**config.mk**
```make
export PLATFORM = ihp-sg13g2
export DESIGN_NAME = craft_rc_gen
export DESIGN_NICKNAME = d
export VERILOG_FILES = /design/src/rtl/craft_rc_gen.sv
export SDC_FILE = /design/constraint.sdc
export NUM_CORES = 1
export LEC_CHECK = 0
export BUFFER_PORTS_ARGS = -buffer_cell sg13g2_buf_4
export CORE_AREA = 22 22 85 88
export CTS_CLUSTER_SIZE = 5
export DETAILED_ROUTE_END_ITERATION = 16
export DIE_AREA = 0 0 107 110
export SLEW_MARGIN = 10
export SYNTH_ARGS = -nofsm -noshare
export SYNTH_HDL_FRONTEND = slang
export SYNTH_SLANG_ARGS = --single-unit
```
**constraint.sdc**
```tcl
create_clock -name clk -period 0.8 [get_ports clk]
set_input_delay 0.04 -clock clk [delete_from_list [all_inputs] [get_ports clk]]
set_output_delay 0.04 -clock clk [all_outputs]
set_load 0.03 [all_outputs]
```
**src/rtl/craft_rc_gen.sv**
```systemverilog
// craft_rc_gen: round-constant generator for the CRAFT block cipher.
// Two free-running LFSRs (4-bit "a", 3-bit "b") plus a round counter.
// The output rc = {a, 1'b0, b} is taken straight from the registers.
// After NUM_ROUNDS constants the generator reloads its seeds so every
// block starts from 8'h11.
// Optional feature macro: CRAFT_RC_STALL_EN adds an "en" input that
// gates all state updates. Reset always takes precedence over en.
module craft_rc_gen #(
  parameter int NUM_ROUNDS = 32
) (
  input  logic       clk,
  input  logic       rst,
`ifdef CRAFT_RC_STALL_EN
  input  logic       en,
`endif
  output logic [7:0] rc
);

  localparam int CW = (NUM_ROUNDS > 1) ? $clog2(NUM_ROUNDS) : 1;
  localparam logic [CW-1:0] LAST_CNT = CW'(NUM_ROUNDS - 1);

  localparam logic [3:0] A_SEED = 4'b0001;
  localparam logic [2:0] B_SEED = 3'b001;

  logic [3:0]    a;
  logic [2:0]    b;
  logic [CW-1:0] cnt;

  logic [3:0]    a_next;
  logic [2:0]    b_next;
  logic [CW-1:0] cnt_next;
  logic          adv;
  logic          wrap;

`ifdef CRAFT_RC_STALL_EN
  assign adv = en;
`else
  assign adv = 1'b1;
`endif

  assign wrap = (cnt == LAST_CNT);

  // Next-state: advance both LFSRs, or reload seeds at the end of a block.
  // Both seeds are nonzero, so the all-zero lock-up state is unreachable.
  always_comb begin
    a_next   = {a[0] ^ a[1], a[3:1]};
    b_next   = {b[0] ^ b[1], b[2:1]};
    cnt_next = cnt + 1'b1;
    if (wrap) begin
      a_next   = A_SEED;
      b_next   = B_SEED;
      cnt_next = '0;
    end
  end

  // State registers: async reload on reset, otherwise update when advancing.
  always_ff @(posedge clk or negedge rst) begin
    if (!rst) begin
      a   <= A_SEED;
      b   <= B_SEED;
      cnt <= '0;
    end else if (adv) begin
      a   <= a_next;
      b   <= b_next;
      cnt <= cnt_next;
    end
  end

  // Output: bit 3 is a fixed zero between the two LFSR fields.
  always_comb begin
    rc = {a, 1'b0, b};
  end

endmodule

```
# Word level (Yosys, flattened, before mapping)
# Cells that the tools add are included.
dict set report word_totals {
  elab_cells 10
  regBits 12
  input_bits 2
}
dict set report classes {
  bitwise 2
  n_mux 3
  n_eq_ne 1
  addsub 1
}
# operator count
set op_table {}
lappend op_table {{adder 5 x 1 -> 5 bit, second input constant} 1}
lappend op_table {{equality test 5 bit, second input constant} 1}
lappend op_table {{2-to-1 mux 5 bit} 1}
lappend op_table {{2-to-1 mux 4 bit} 1}
lappend op_table {{2-to-1 mux 3 bit} 1}
lappend op_table {{XOR 1 bit} 2}

# Longest topological paths before layout
# Gate-level depths: netlist of the first run.
dict set report logic_depth {
  ltp_word 2
  depth_mapped 3
  depth_no_buf 2
}

# Worst setup path before layout of the first run
# Ideal clock, no wire load.
dict set report synth_path {
  kind {flip-flop to flip-flop}
  startpoint {register cnt[0]}
  endpoint {register cnt[3]}
  synth_period_minus_slack_ns 0.632
  required_ns 0.677
  setup_slack_ns 0.168
  stages_incl_launch_ff 4
  path_buffers 1
  t_arrival_ns 0.508
  path_cell_list {dfrbpq_1 > and3_1 > buf_8 > xor2_1}
}
dict set report synth_between {
  elab_chain_len 2
  word_cells_on_any_way 3
  cone_classes {1 x add/sub; 1 x eq/ne; 1 x mux}
}
# element line_no
set synth_rtl {}
lappend synth_rtl {{start, declared} 27} ;# logic [CW-1:0] cnt;
lappend synth_rtl {{start signal, assigned} 65} ;# cnt <= cnt_next;
lappend synth_rtl {{adder 5 x 1 -> 5 bit or equality test 5 bit (tied branches)} {48, 41}}
lappend synth_rtl {{2-to-1 mux 5 bit *} 49} ;# if (wrap) begin
lappend synth_rtl {{named net cnt_next[3]} 31} ;# logic [CW-1:0] cnt_next;
# Mark *: on every way through the listed nets, which the timed path passes. The rest lies on a longest branch.

# Final worst setup path of the first run
# Ends and elaborated chain as after synthesis.

==> results.sh, run 1 <==
export IMPL_r2r_slack_ps=80
export IMPL_wl_per_cell_um=23.23
export IMPL_r2r_cells=2
export IMPL_syn_area_um2=856.4
export IMPL_path_cells="and3_1, xor2_1"
export IMPL_finClkSkew_ps=1.619
export IMPL_io_pins=10
export IMPL_grt_usage=0.01447
export IMPL_drive_gt1_frac=0.2500
export IMPL_hold_viol=0
export IMPL_reg2reg_from="cnt[0]"
export IMPL_cp_slowest_cell="dfrbpq_1"
export IMPL_area_growth_pct=13.35
export IMPL_top_layer="Metal3"
export IMPL_worst_slack_ps=76.68
export IMPL_fin_nets=52
export IMPL_diodes=0
export IMPL_die_area_mm2=0.01177
export IMPL_routed_wirelength_mm=1.115
export IMPL_fin_cells=48
export IMPL_end_kind="flop"
export IMPL_cts_setup_buffers=0
export IMPL_synth_area_leaders="dfrbpq_1 69%, a21oi_1 7.4%, xor2_1 6.8%"
export IMPL_max_freq_mhz=1383
export IMPL_fp_dieH_um=110
export IMPL_row_count=17
export IMPL_wl_metal2_um=506
export IMPL_final_cell_mix="12 x dfrbpq_1, 8 x buf_4, 7 x a21oi_1"
export IMPL_grt_pass1_wl_mm=1.728
export IMPL_yosys_area_top_type="dfrbpq_1"
export IMPL_startpoint="cnt[0]"
export IMPL_worstPathRequired_ps=840
export IMPL_via_count=269
export IMPL_p_leak_uw=0.1955
export IMPL_numCtsBuffers=3
export IMPL_grt_pass1_vias=300
export IMPL_dp_hpwl_um=878.1
export IMPL_rsz0062_at_grt="false"
export IMPL_drv_slew=0
export IMPL_hold_path_class="in2async"
export IMPL_maxCapViolCount=0
export IMPL_critical_path_peak_fanout=8
export IMPL_synth_net_count=41
export IMPL_min_period_ps=723.3
export IMPL_post_route_period_util=0.9041
export IMPL_cts_sinks=12
export IMPL_viasPerCell=5.604
export IMPL_switchingPower_uw=115.4
export IMPL_antenna_found_initial=0
export IMPL_pre_cts_slack_ps=85.42
export IMPL_yosys_warnings=1
export IMPL_place_inst=45
export IMPL_power_frac_seq=0.800
export IMPL_cts_hold_buf=0
export IMPL_dr_pass1_iters=2
export IMPL_status="finished, final reports clean"
export IMPL_slew_headroom=0.9404
export IMPL_portBuffers=8
export IMPL_setup_violations=0
export IMPL_clkSlewWorstSetupHoldPaths_ps=60
export IMPL_pwr_share_clk=0.186
export IMPL_synthesis_instances=39
export IMPL_irDropWorstVdd_uv=4400
export IMPL_tightest_slew_ps=149.3
export IMPL_num_tap_cells=0
export IMPL_crit_end="cnt[3]"
export IMPL_die_w_um=107
export IMPL_clkLatencyLatePin_ps=160
export IMPL_critPathKind="reg2reg"
export IMPL_max_stage_delay_ps=240
export IMPL_ctsResizeCount=0
export IMPL_grt_overflow=0
export IMPL_gp_congestion=0.4668
export IMPL_final_common_cell="dfrbpq_1"
export IMPL_synth_seq_cells=12
export IMPL_synth_top_area_frac=0.6864
export IMPL_setup_tns_ps=0
export IMPL_cts_root_buf="buf_2"
export IMPL_core_area_mm2=0.004041
export IMPL_nFillCells=286
export IMPL_critPathLaunchType="flop"
export IMPL_dr_wl_metal3_um=608
export IMPL_drt_iter0_drc=2
export IMPL_switching_share=0.1188
export IMPL_internal_power_uw=856.0
export IMPL_synth_cell_types=12
export IMPL_floorplan_initialDensity=0.2119
export IMPL_wl_metal4_um=0
export IMPL_finalPower_uw=971.7
export IMPL_cts_tree="done"
export IMPL_ys_seq_area_frac=0.6864
export IMPL_drcViolationCount=0
export IMPL_clk_path_buf_depth=2
export IMPL_ant_nets=0
export IMPL_combPwrFrac=0.014
export IMPL_r2r_end="cnt[3]"
export IMPL_grt_start_max_net_pins=9
export IMPL_crit_arrival_ps=760
export IMPL_p_per_area_mw_per_mm2=1001
export IMPL_htree_levels=1
export IMPL_drv_fanout=0
export IMPL_syn_avg_cell_area_um2=21.96
[cell families after synthesis]
kind of cell,Yosys count,share of synthesized area
other,1,0.008475
DFF,12,0.6864
buffers and inverters,9,0.08263
and+or+nand+nor,4,0.04661
xor gates and xnor gates,6,0.1017
AOI/OAI and AO/OA,7,0.07415
[cell type report]
class / instances / area (um2) / area share
Sequential cell: 12 / 587.9 / 0.6056
Clock buffer: 3 / 27.22 / 0.02804
Inverter: 6 / 32.66 / 0.03364
Timing Repair Buffer: 9 / 125.2 / 0.1290
Multi-Input combinational cell: 17 / 190.5 / 0.1963
Tie cell: 1 / 7.258 / 0.007477
[metrics by stage]
stage               hold slack [ps]  instance area (um2)    util
finish                        67.83                970.7  0.2402
global route                  54.07                970.7  0.2402
CTS                           63.79                970.7  0.2402
detailed placement            237.0                943.5  0.2335
global placement              236.1                943.5  0.2335
floorplan                     137.0                856.4       -
[synthesized netlist by cell type]
master	instances
buf_8	1
a21oi_1	7
nand4_1	1
nand2_1	1
dfrbpq_1	12
tielo	1
and2_1	1
inv_1	6
xnor2_1	2
xor2_1	4
and3_1	1
buf_1	2
[critical path, delay by kind of cell, from the launching register on]
kind | cells | cell delay, ps
flip-flops | 1 | 240
AND/OR/NAND/NOR | 1 | 240
XOR/XNOR | 1 | 130
[power by group through the flow]
| stage | Combinational (uW) | Sequential (uW) | Clock (uW) |
|---|---|---|---|
| 6_report | 13.8 | 778 | 180 |
| 5_1_grt | 15.1 | 775 | 209 |
| 4_1_cts | 13.9 | 777 | 188 |
| 3_5_place_dp | 13.9 | 789 | 0 |
| 3_3_place_gp | 13.6 | 789 | 0 |
| 2_1_floorplan | 3.68 | 790 | 0 |
[worst min path at each step]
stage | start | end | slack (ps)
2_1_floorplan | rst | a[0] | 140
3_3_place_gp | rst | cnt[1] | 240
3_5_place_dp | rst | cnt[0] | 240
4_1_cts | rst | cnt[1] | 60
5_1_grt | rst | cnt[2] | 50
6_report | rst | cnt[2] | 70
[registers in the layout (all words and copies together) (netlist names)]
| signal | flops |
|---|---|
| cnt | 5 |
| a | 4 |
| b | 3 |
[per-layer routing]
| layer | track usage | vias to the layer above |
|---|---|---|
| Metal3 | 0.02962 | 0 |
| Metal2 | 0.02778 | 121 |
| Metal4 | 0 | 0 |
| Metal1 | - | 148 |
| Metal5 | 0 | - |
Power figures use the tool's default switching activity.
==> inputs of run 2 (changes only) <==
--- a/config.mk
+++ b/config.mk
@@ -5,6 +5,7 @@
 export SDC_FILE = /design/constraint.sdc
 export NUM_CORES = 1
 export LEC_CHECK = 0
+export ABC_AREA = 1
 export BUFFER_PORTS_ARGS = -buffer_cell sg13g2_buf_4
 export CORE_AREA = 22 22 85 88
 export CTS_CLUSTER_SIZE = 5
==> run 2 against run 1 <==
  * Routed wire length about the same
  * Fmax down 1.7%
  * Via count unchanged
  * Critical path type unchanged
  * Critical endpoint is now a[3]
==> results.sh, run 2 <==
export IMPL_portBuffers=8
export IMPL_drcViolationCount=0
export IMPL_drt_iter0_drc=5
export IMPL_r2r_end="a[3]"
export IMPL_fin_cells=51
export IMPL_reg2reg_from="cnt[2]"
export IMPL_finClkSkew_ps=1.100
export IMPL_pre_cts_slack_ps=31.35
export IMPL_synth_cell_types=11
export IMPL_dr_wl_metal3_um=642
export IMPL_crit_end="a[3]"
export IMPL_grt_pass1_wl_mm=1.843
export IMPL_antenna_found_initial=0
export IMPL_place_inst=47
export IMPL_fin_nets=55
export IMPL_wl_metal2_um=466
export IMPL_tightest_slew_ps=198.7
export IMPL_worstPathRequired_ps=850
export IMPL_dp_hpwl_um=899.3
export IMPL_drv_slew=0
export IMPL_setup_tns_ps=0
export IMPL_largest_reg_flops=5
export IMPL_yosys_top_cells_count="12 x dfrbpq_1, 5 x inv_1, 4 x nand2_1, 4 x nor2_1, 4 x nor2b_1"
export IMPL_routed_wirelength_mm=1.114
export IMPL_largest_register="cnt"
export IMPL_power_frac_seq=0.795
export IMPL_worst_slack_ps=64.45
export IMPL_grt_overflow=0
export IMPL_cts_sinks=12
export IMPL_critPathKind="reg2reg"
export IMPL_numCtsBuffers=3
export IMPL_cp_num_buf_inv=0
export IMPL_die_w_um=107
export IMPL_die_area_mm2=0.01177
export IMPL_p_per_area_mw_per_mm2=993.2
export IMPL_grt_pass1_vias=287
export IMPL_cts_root_buf="buf_2"
export IMPL_internal_power_uw=858.3
export IMPL_wl_metal4_um=6
export IMPL_cts_hold_buf=0
export IMPL_maxCapViolCount=0
export IMPL_ys_seq_area_frac=0.7074
export IMPL_critPathLaunchType="flop"
export IMPL_irDropWorstVdd_uv=2462
export IMPL_wl_per_cell_um=21.84
export IMPL_path_cells="nand3_1, nor3_2, nor2_1"
export IMPL_core_area_mm2=0.004041
export IMPL_hold_path_class="in2async"
export IMPL_r2r_cells=3
export IMPL_floorplan_initialDensity=0.2057
export IMPL_clkLatencyLatePin_ps=160
export IMPL_hold_viol=0
export IMPL_fp_dieH_um=110
export IMPL_synth_seq_cells=12
export IMPL_synth_xor_area_frac=0.08734
export IMPL_startpoint="cnt[2]"
export IMPL_cp_depth=3
export IMPL_viasPerCell=5.275
export IMPL_cts_tree="done"
export IMPL_synthesis_instances=39
export IMPL_io_pins=10
export IMPL_slew_headroom=0.9208
export IMPL_switchingPower_uw=121.8
export IMPL_synth_comb_area_leader="simple AND/OR/NAND/NOR gates"
export IMPL_synth_net_count=41
export IMPL_postLayoutCoreUtil=0.2443
export IMPL_muxShareOfSynthArea=0
export IMPL_syn_avg_cell_area_um2=21.31
export IMPL_row_count=17
export IMPL_yosys_area_top_type="dfrbpq_1"
export IMPL_yosys_warnings=1
export IMPL_syn_area_um2=831.0
export IMPL_max_stage_delay_ps=210
export IMPL_htree_levels=1
export IMPL_min_period_ps=735.5
export IMPL_cp_slowest_cell="dfrbpq_1"
export IMPL_synth_compound_area_frac=0
export IMPL_gp_congestion=0.4646
export IMPL_r2r_slack_ps=60
export IMPL_setup_violations=0
export IMPL_diodes=0
export IMPL_area_growth_pct=18.78
export IMPL_grt_usage=0.01492
export IMPL_end_kind="flop"
export IMPL_grt_start_max_net_pins=9
export IMPL_crit_arrival_ps=780
export IMPL_status="finished, final reports clean"
export IMPL_final_common_cell="dfrbpq_1"
export IMPL_max_freq_mhz=1360
export IMPL_final_cell_mix="10 x dfrbpq_1, 8 x buf_4, 5 x inv_1"
export IMPL_post_route_period_util=0.9194
export IMPL_yosysMostFrequentCell="dfrbpq_1"
export IMPL_ant_nets=0
export IMPL_synth_simple_area_share=0.1550
export IMPL_switching_share=0.1243
export IMPL_num_tap_cells=0
export IMPL_reg_largest_list="cnt: 5 flops, a: 4 flops, b: 3 flops"
export IMPL_synth_area_leaders="dfrbpq_1 71%, xor2_1 5.2%, nor2b_1 4.4%"
export IMPL_top_layer="Metal4"
export IMPL_combPwrFrac=0.014
export IMPL_via_count=269
export IMPL_synth_flop_cell="dfrbpq_1"
export IMPL_clk_path_buf_depth=2
export IMPL_crit_family="simple AND/OR/NAND/NOR gates"
export IMPL_p_leak_uw=0.1946
export IMPL_synth_top_area_frac=0.7074
export IMPL_drive_gt1_frac=0.2941
export IMPL_drv_fanout=0
export IMPL_critical_path_peak_fanout=7
export IMPL_clkSlewWorstSetupHoldPaths_ps=60
export IMPL_dr_pass1_iters=2
export IMPL_hold_slack_ps=66.64
export IMPL_pwr_share_clk=0.190
[run 2: changes by cell type after synthesis, moves of 2 or more]
cell | before | now
a21oi_1 | 7 | 0
nor2_1 | 0 | 4
nor2b_1 | 0 | 4
nand2_1 | 1 | 4
nand3_1 | 0 | 2
[run 2: layout make-up]
type                            instances  area, um2
Tie cell                                1      7.258
Sequential cell                        12      591.5
Inverter                                5      27.22
Fill cell                             284       3054
Timing Repair Buffer                   10      132.5
Multi-Input combinational cell         20      201.4
Clock buffer                            3      27.22
[run 2: cells by family (layout without fill, tap and decap cells)]
logic type / Yosys count / after routing
AND/OR/NAND/NOR: 15 / 15
flip-flops: 12 / 12
buffers and inverters: 6 / 18
XOR/XNOR: 5 / 5
other: 1 / 1
[run 2: per-stage QoR]
step / area (um2) / total power (uW)
after floorplan: 831.0 / 793.5
after global placement: 948.9 / 803.0
after detailed placement: 948.9 / 803.6
after CTS: 976.1 / 982.7
after global routing: 987.0 / 998.1
final: 987.0 / 980.3
[run 2: routing by layer]
| layer | vias to the layer above | global-route usage |
|---|---|---|
| Metal1 | 149 | - |
| Metal2 | 118 | 0.03309 |
| Metal3 | 2 | 0.02707 |
| Metal4 | 0 | 0 |
| Metal5 | - | 0 |
[run 2: what timing repair did]
action                     CTS  global route
gates resized for setup      0             2
setup endpoints to repair    0             7
setup buffers                0             1
[run 2: worst min path at each step]
stage | start | end | slack [ps] | cells past startpoint
after floorplan | rst | a[0] | 140 | 0
after global placement | rst | cnt[3] | 240 | 1
after detailed placement | rst | b[1] | 240 | 1
after CTS | rst | cnt[3] | 60 | 1
after global routing | rst | cnt[3] | 60 | 1
final | rst | cnt[3] | 70 | 1
[run 2: power by group through the flow]
stage | combinational [uW] | sequential (uW) | clock [uW]
detailed placement | 14.3 | 789 | 0
floorplan | 3.68 | 790 | 0
global route | 15.8 | 778 | 204
global placement | 13.6 | 789 | 0
CTS | 14.3 | 777 | 192
finish | 14.2 | 780 | 186
==> inputs of run 3 (changes only) <==
--- a/config.mk
+++ b/config.mk
@@ -5,9 +5,9 @@
 export SDC_FILE = /design/constraint.sdc
 export NUM_CORES = 1
 export LEC_CHECK = 0
-export ABC_AREA = 1
 export BUFFER_PORTS_ARGS = -buffer_cell sg13g2_buf_4
 export CORE_AREA = 22 22 85 88
+export CTS_BUF_LIST = sg13g2_buf_8
 export CTS_CLUSTER_SIZE = 5
 export DETAILED_ROUTE_END_ITERATION = 16
 export DIE_AREA = 0 0 107 110
==> run 3 against run 2 <==
  * Global-route usage barely moved
  * Flip-flop and latch count stayed put
  * Combinational power is 4% lower
  * First-iteration DRC count is 40% lower
  * Critical path depth down 1
==> results.sh, run 3 (synthesized netlist as in run 1, its figures left out) <==
export IMPL_switchingPower_uw=137.4
export IMPL_p_per_area_mw_per_mm2=1184
export IMPL_critPathLaunchType="flop"
export IMPL_num_tap_cells=0
export IMPL_floorplan_initialDensity=0.2119
export IMPL_wl_metal2_um=496
export IMPL_tightest_slew_ps=152.6
export IMPL_hold_path_class="in2async"
export IMPL_post_route_period_util=0.8904
export IMPL_grt_pass1_wl_mm=1.756
export IMPL_end_kind="flop"
export IMPL_internal_power_uw=1063
export IMPL_drt_iter0_drc=3
export IMPL_place_inst=45
export IMPL_core_area_mm2=0.004041
export IMPL_area_growth_pct=18.43
export IMPL_path_cells="and3_1, xor2_1"
export IMPL_status="finished, final reports clean"
export IMPL_die_area_mm2=0.01177
export IMPL_fp_dieH_um=110
export IMPL_finClkSkew_ps=0.6040
export IMPL_crit_arrival_ps=710
export IMPL_seq_area_um2=587.9
export IMPL_finalPower_uw=1201
export IMPL_p_leak_uw=0.1946
export IMPL_wl_metal4_um=0
export IMPL_portBuffers=8
export IMPL_drcViolationCount=0
export IMPL_worst_slack_ps=87.70
export IMPL_hold_viol=0
export IMPL_final_cell_mix="12 x dfrbpq_1, 8 x buf_4, 7 x a21oi_1"
export IMPL_grt_start_max_net_pins=9
export IMPL_cp_slowest_cell="and3_1"
export IMPL_gp_congestion=0.4668
export IMPL_final_common_cell="dfrbpq_1"
export IMPL_cts_root_buf="buf_8"
export IMPL_fin_cells=48
export IMPL_power_frac_seq=0.653
export IMPL_cp_num_buf_inv=0
export IMPL_htree_levels=1
export IMPL_critical_path_peak_fanout=8
export IMPL_reg_largest_list="cnt: 5 flops, a: 4 flops, b: 3 flops"
export IMPL_clkLatencyLatePin_ps=120
export IMPL_r2r_end="cnt[3]"
export IMPL_critPathKind="reg2reg"
export IMPL_dp_hpwl_um=878.1
export IMPL_drive_gt1_frac=0.2500
export IMPL_cts_hold_buf=0
export IMPL_largest_reg_flops=5
export IMPL_numCtsBuffers=3
export IMPL_pre_cts_slack_ps=85.42
export IMPL_routed_wirelength_mm=1.107
export IMPL_setup_violations=0
export IMPL_cts_tree="done"
export IMPL_max_stage_delay_ps=240
export IMPL_largest_register="cnt"
export IMPL_r2r_slack_ps=90
export IMPL_multi_input_area_um2=190.5
export IMPL_fin_nets=52
export IMPL_dr_pass1_iters=3
export IMPL_grt_pass1_vias=304
export IMPL_drv_fanout=0
export IMPL_reg2reg_from="cnt[0]"
export IMPL_rsz0062_at_grt="false"
export IMPL_dr_wl_metal3_um=610
export IMPL_switching_share=0.1144
export IMPL_viasPerCell=5.646
export IMPL_worstPathRequired_ps=800
export IMPL_ant_nets=0
export IMPL_min_period_ps=712.3
export IMPL_io_pins=10
export IMPL_slew_headroom=0.9391
export IMPL_cts_sinks=12
export IMPL_cts_setup_buffers=0
export IMPL_clkSlewWorstSetupHoldPaths_ps=30
export IMPL_grt_overflow=0
export IMPL_nFillCells=281
export IMPL_irDropWorstVdd_uv=5210
export IMPL_max_freq_mhz=1404
export IMPL_diodes=0
export IMPL_antenna_found_initial=0
export IMPL_die_w_um=107
export IMPL_hold_slack_ps=107.2
export IMPL_setup_tns_ps=0
export IMPL_via_count=271
export IMPL_wl_per_cell_um=23.06
export IMPL_maxCapViolCount=0
export IMPL_row_count=17
export IMPL_grt_usage=0.01483
export IMPL_clk_path_buf_depth=2
export IMPL_drv_slew=0
export IMPL_crit_family="simple AND/OR/NAND/NOR gates"
export IMPL_combPwrFrac=0.011
export IMPL_ctsResizeCount=0
export IMPL_pwr_share_clk=0.336
export IMPL_r2r_cells=2
run 3: metrics by stage:
step | cell area, um2 | utilization
final | 1014 | 0.2510
after global routing | 1014 | 0.2510
after CTS | 1014 | 0.2510
after detailed placement | 943.5 | 0.2335
after global placement | 943.5 | 0.2335
after floorplan | 856.4 | -
run 3: worst max path at each step:
| stage | start | to | slack (ps) | cells after the start |
|---|---|---|---|---|
| floorplan | cnt[0] | cnt[3] | 170 | 3 |
| global placement | cnt[0] | cnt[3] | 130 | 2 |
| detailed placement | cnt[0] | cnt[3] | 90 | 2 |
| CTS | cnt[0] | cnt[3] | 90 | 2 |
| global route | cnt[0] | cnt[3] | 50 | 2 |
| finish | cnt[0] | cnt[3] | 90 | 2 |
run 3: cell type report:
type,count,area share
clock buffer,3,0.06977
inverter,6,0.03220
multi-input combinational,17,0.1878
sequential,12,0.5796
tie,1,0.007156
timing repair buffer,9,0.1234
run 3: power by group through the flow:
stage               clock (uW)  sequential, uW  combinational (uW)
CTS                        413             784                13.9
floorplan                    0             790                3.68
global route               437             783                15.1
finish                     403             784                13.7
detailed placement           0             789                13.9
global placement             0             789                13.6
run 3: routing by layer:
metal	GRT usage	share of wire
Metal2	0.02900	0.45
Metal3	0.02994	0.55
Metal4	0	0
Metal5	0	0
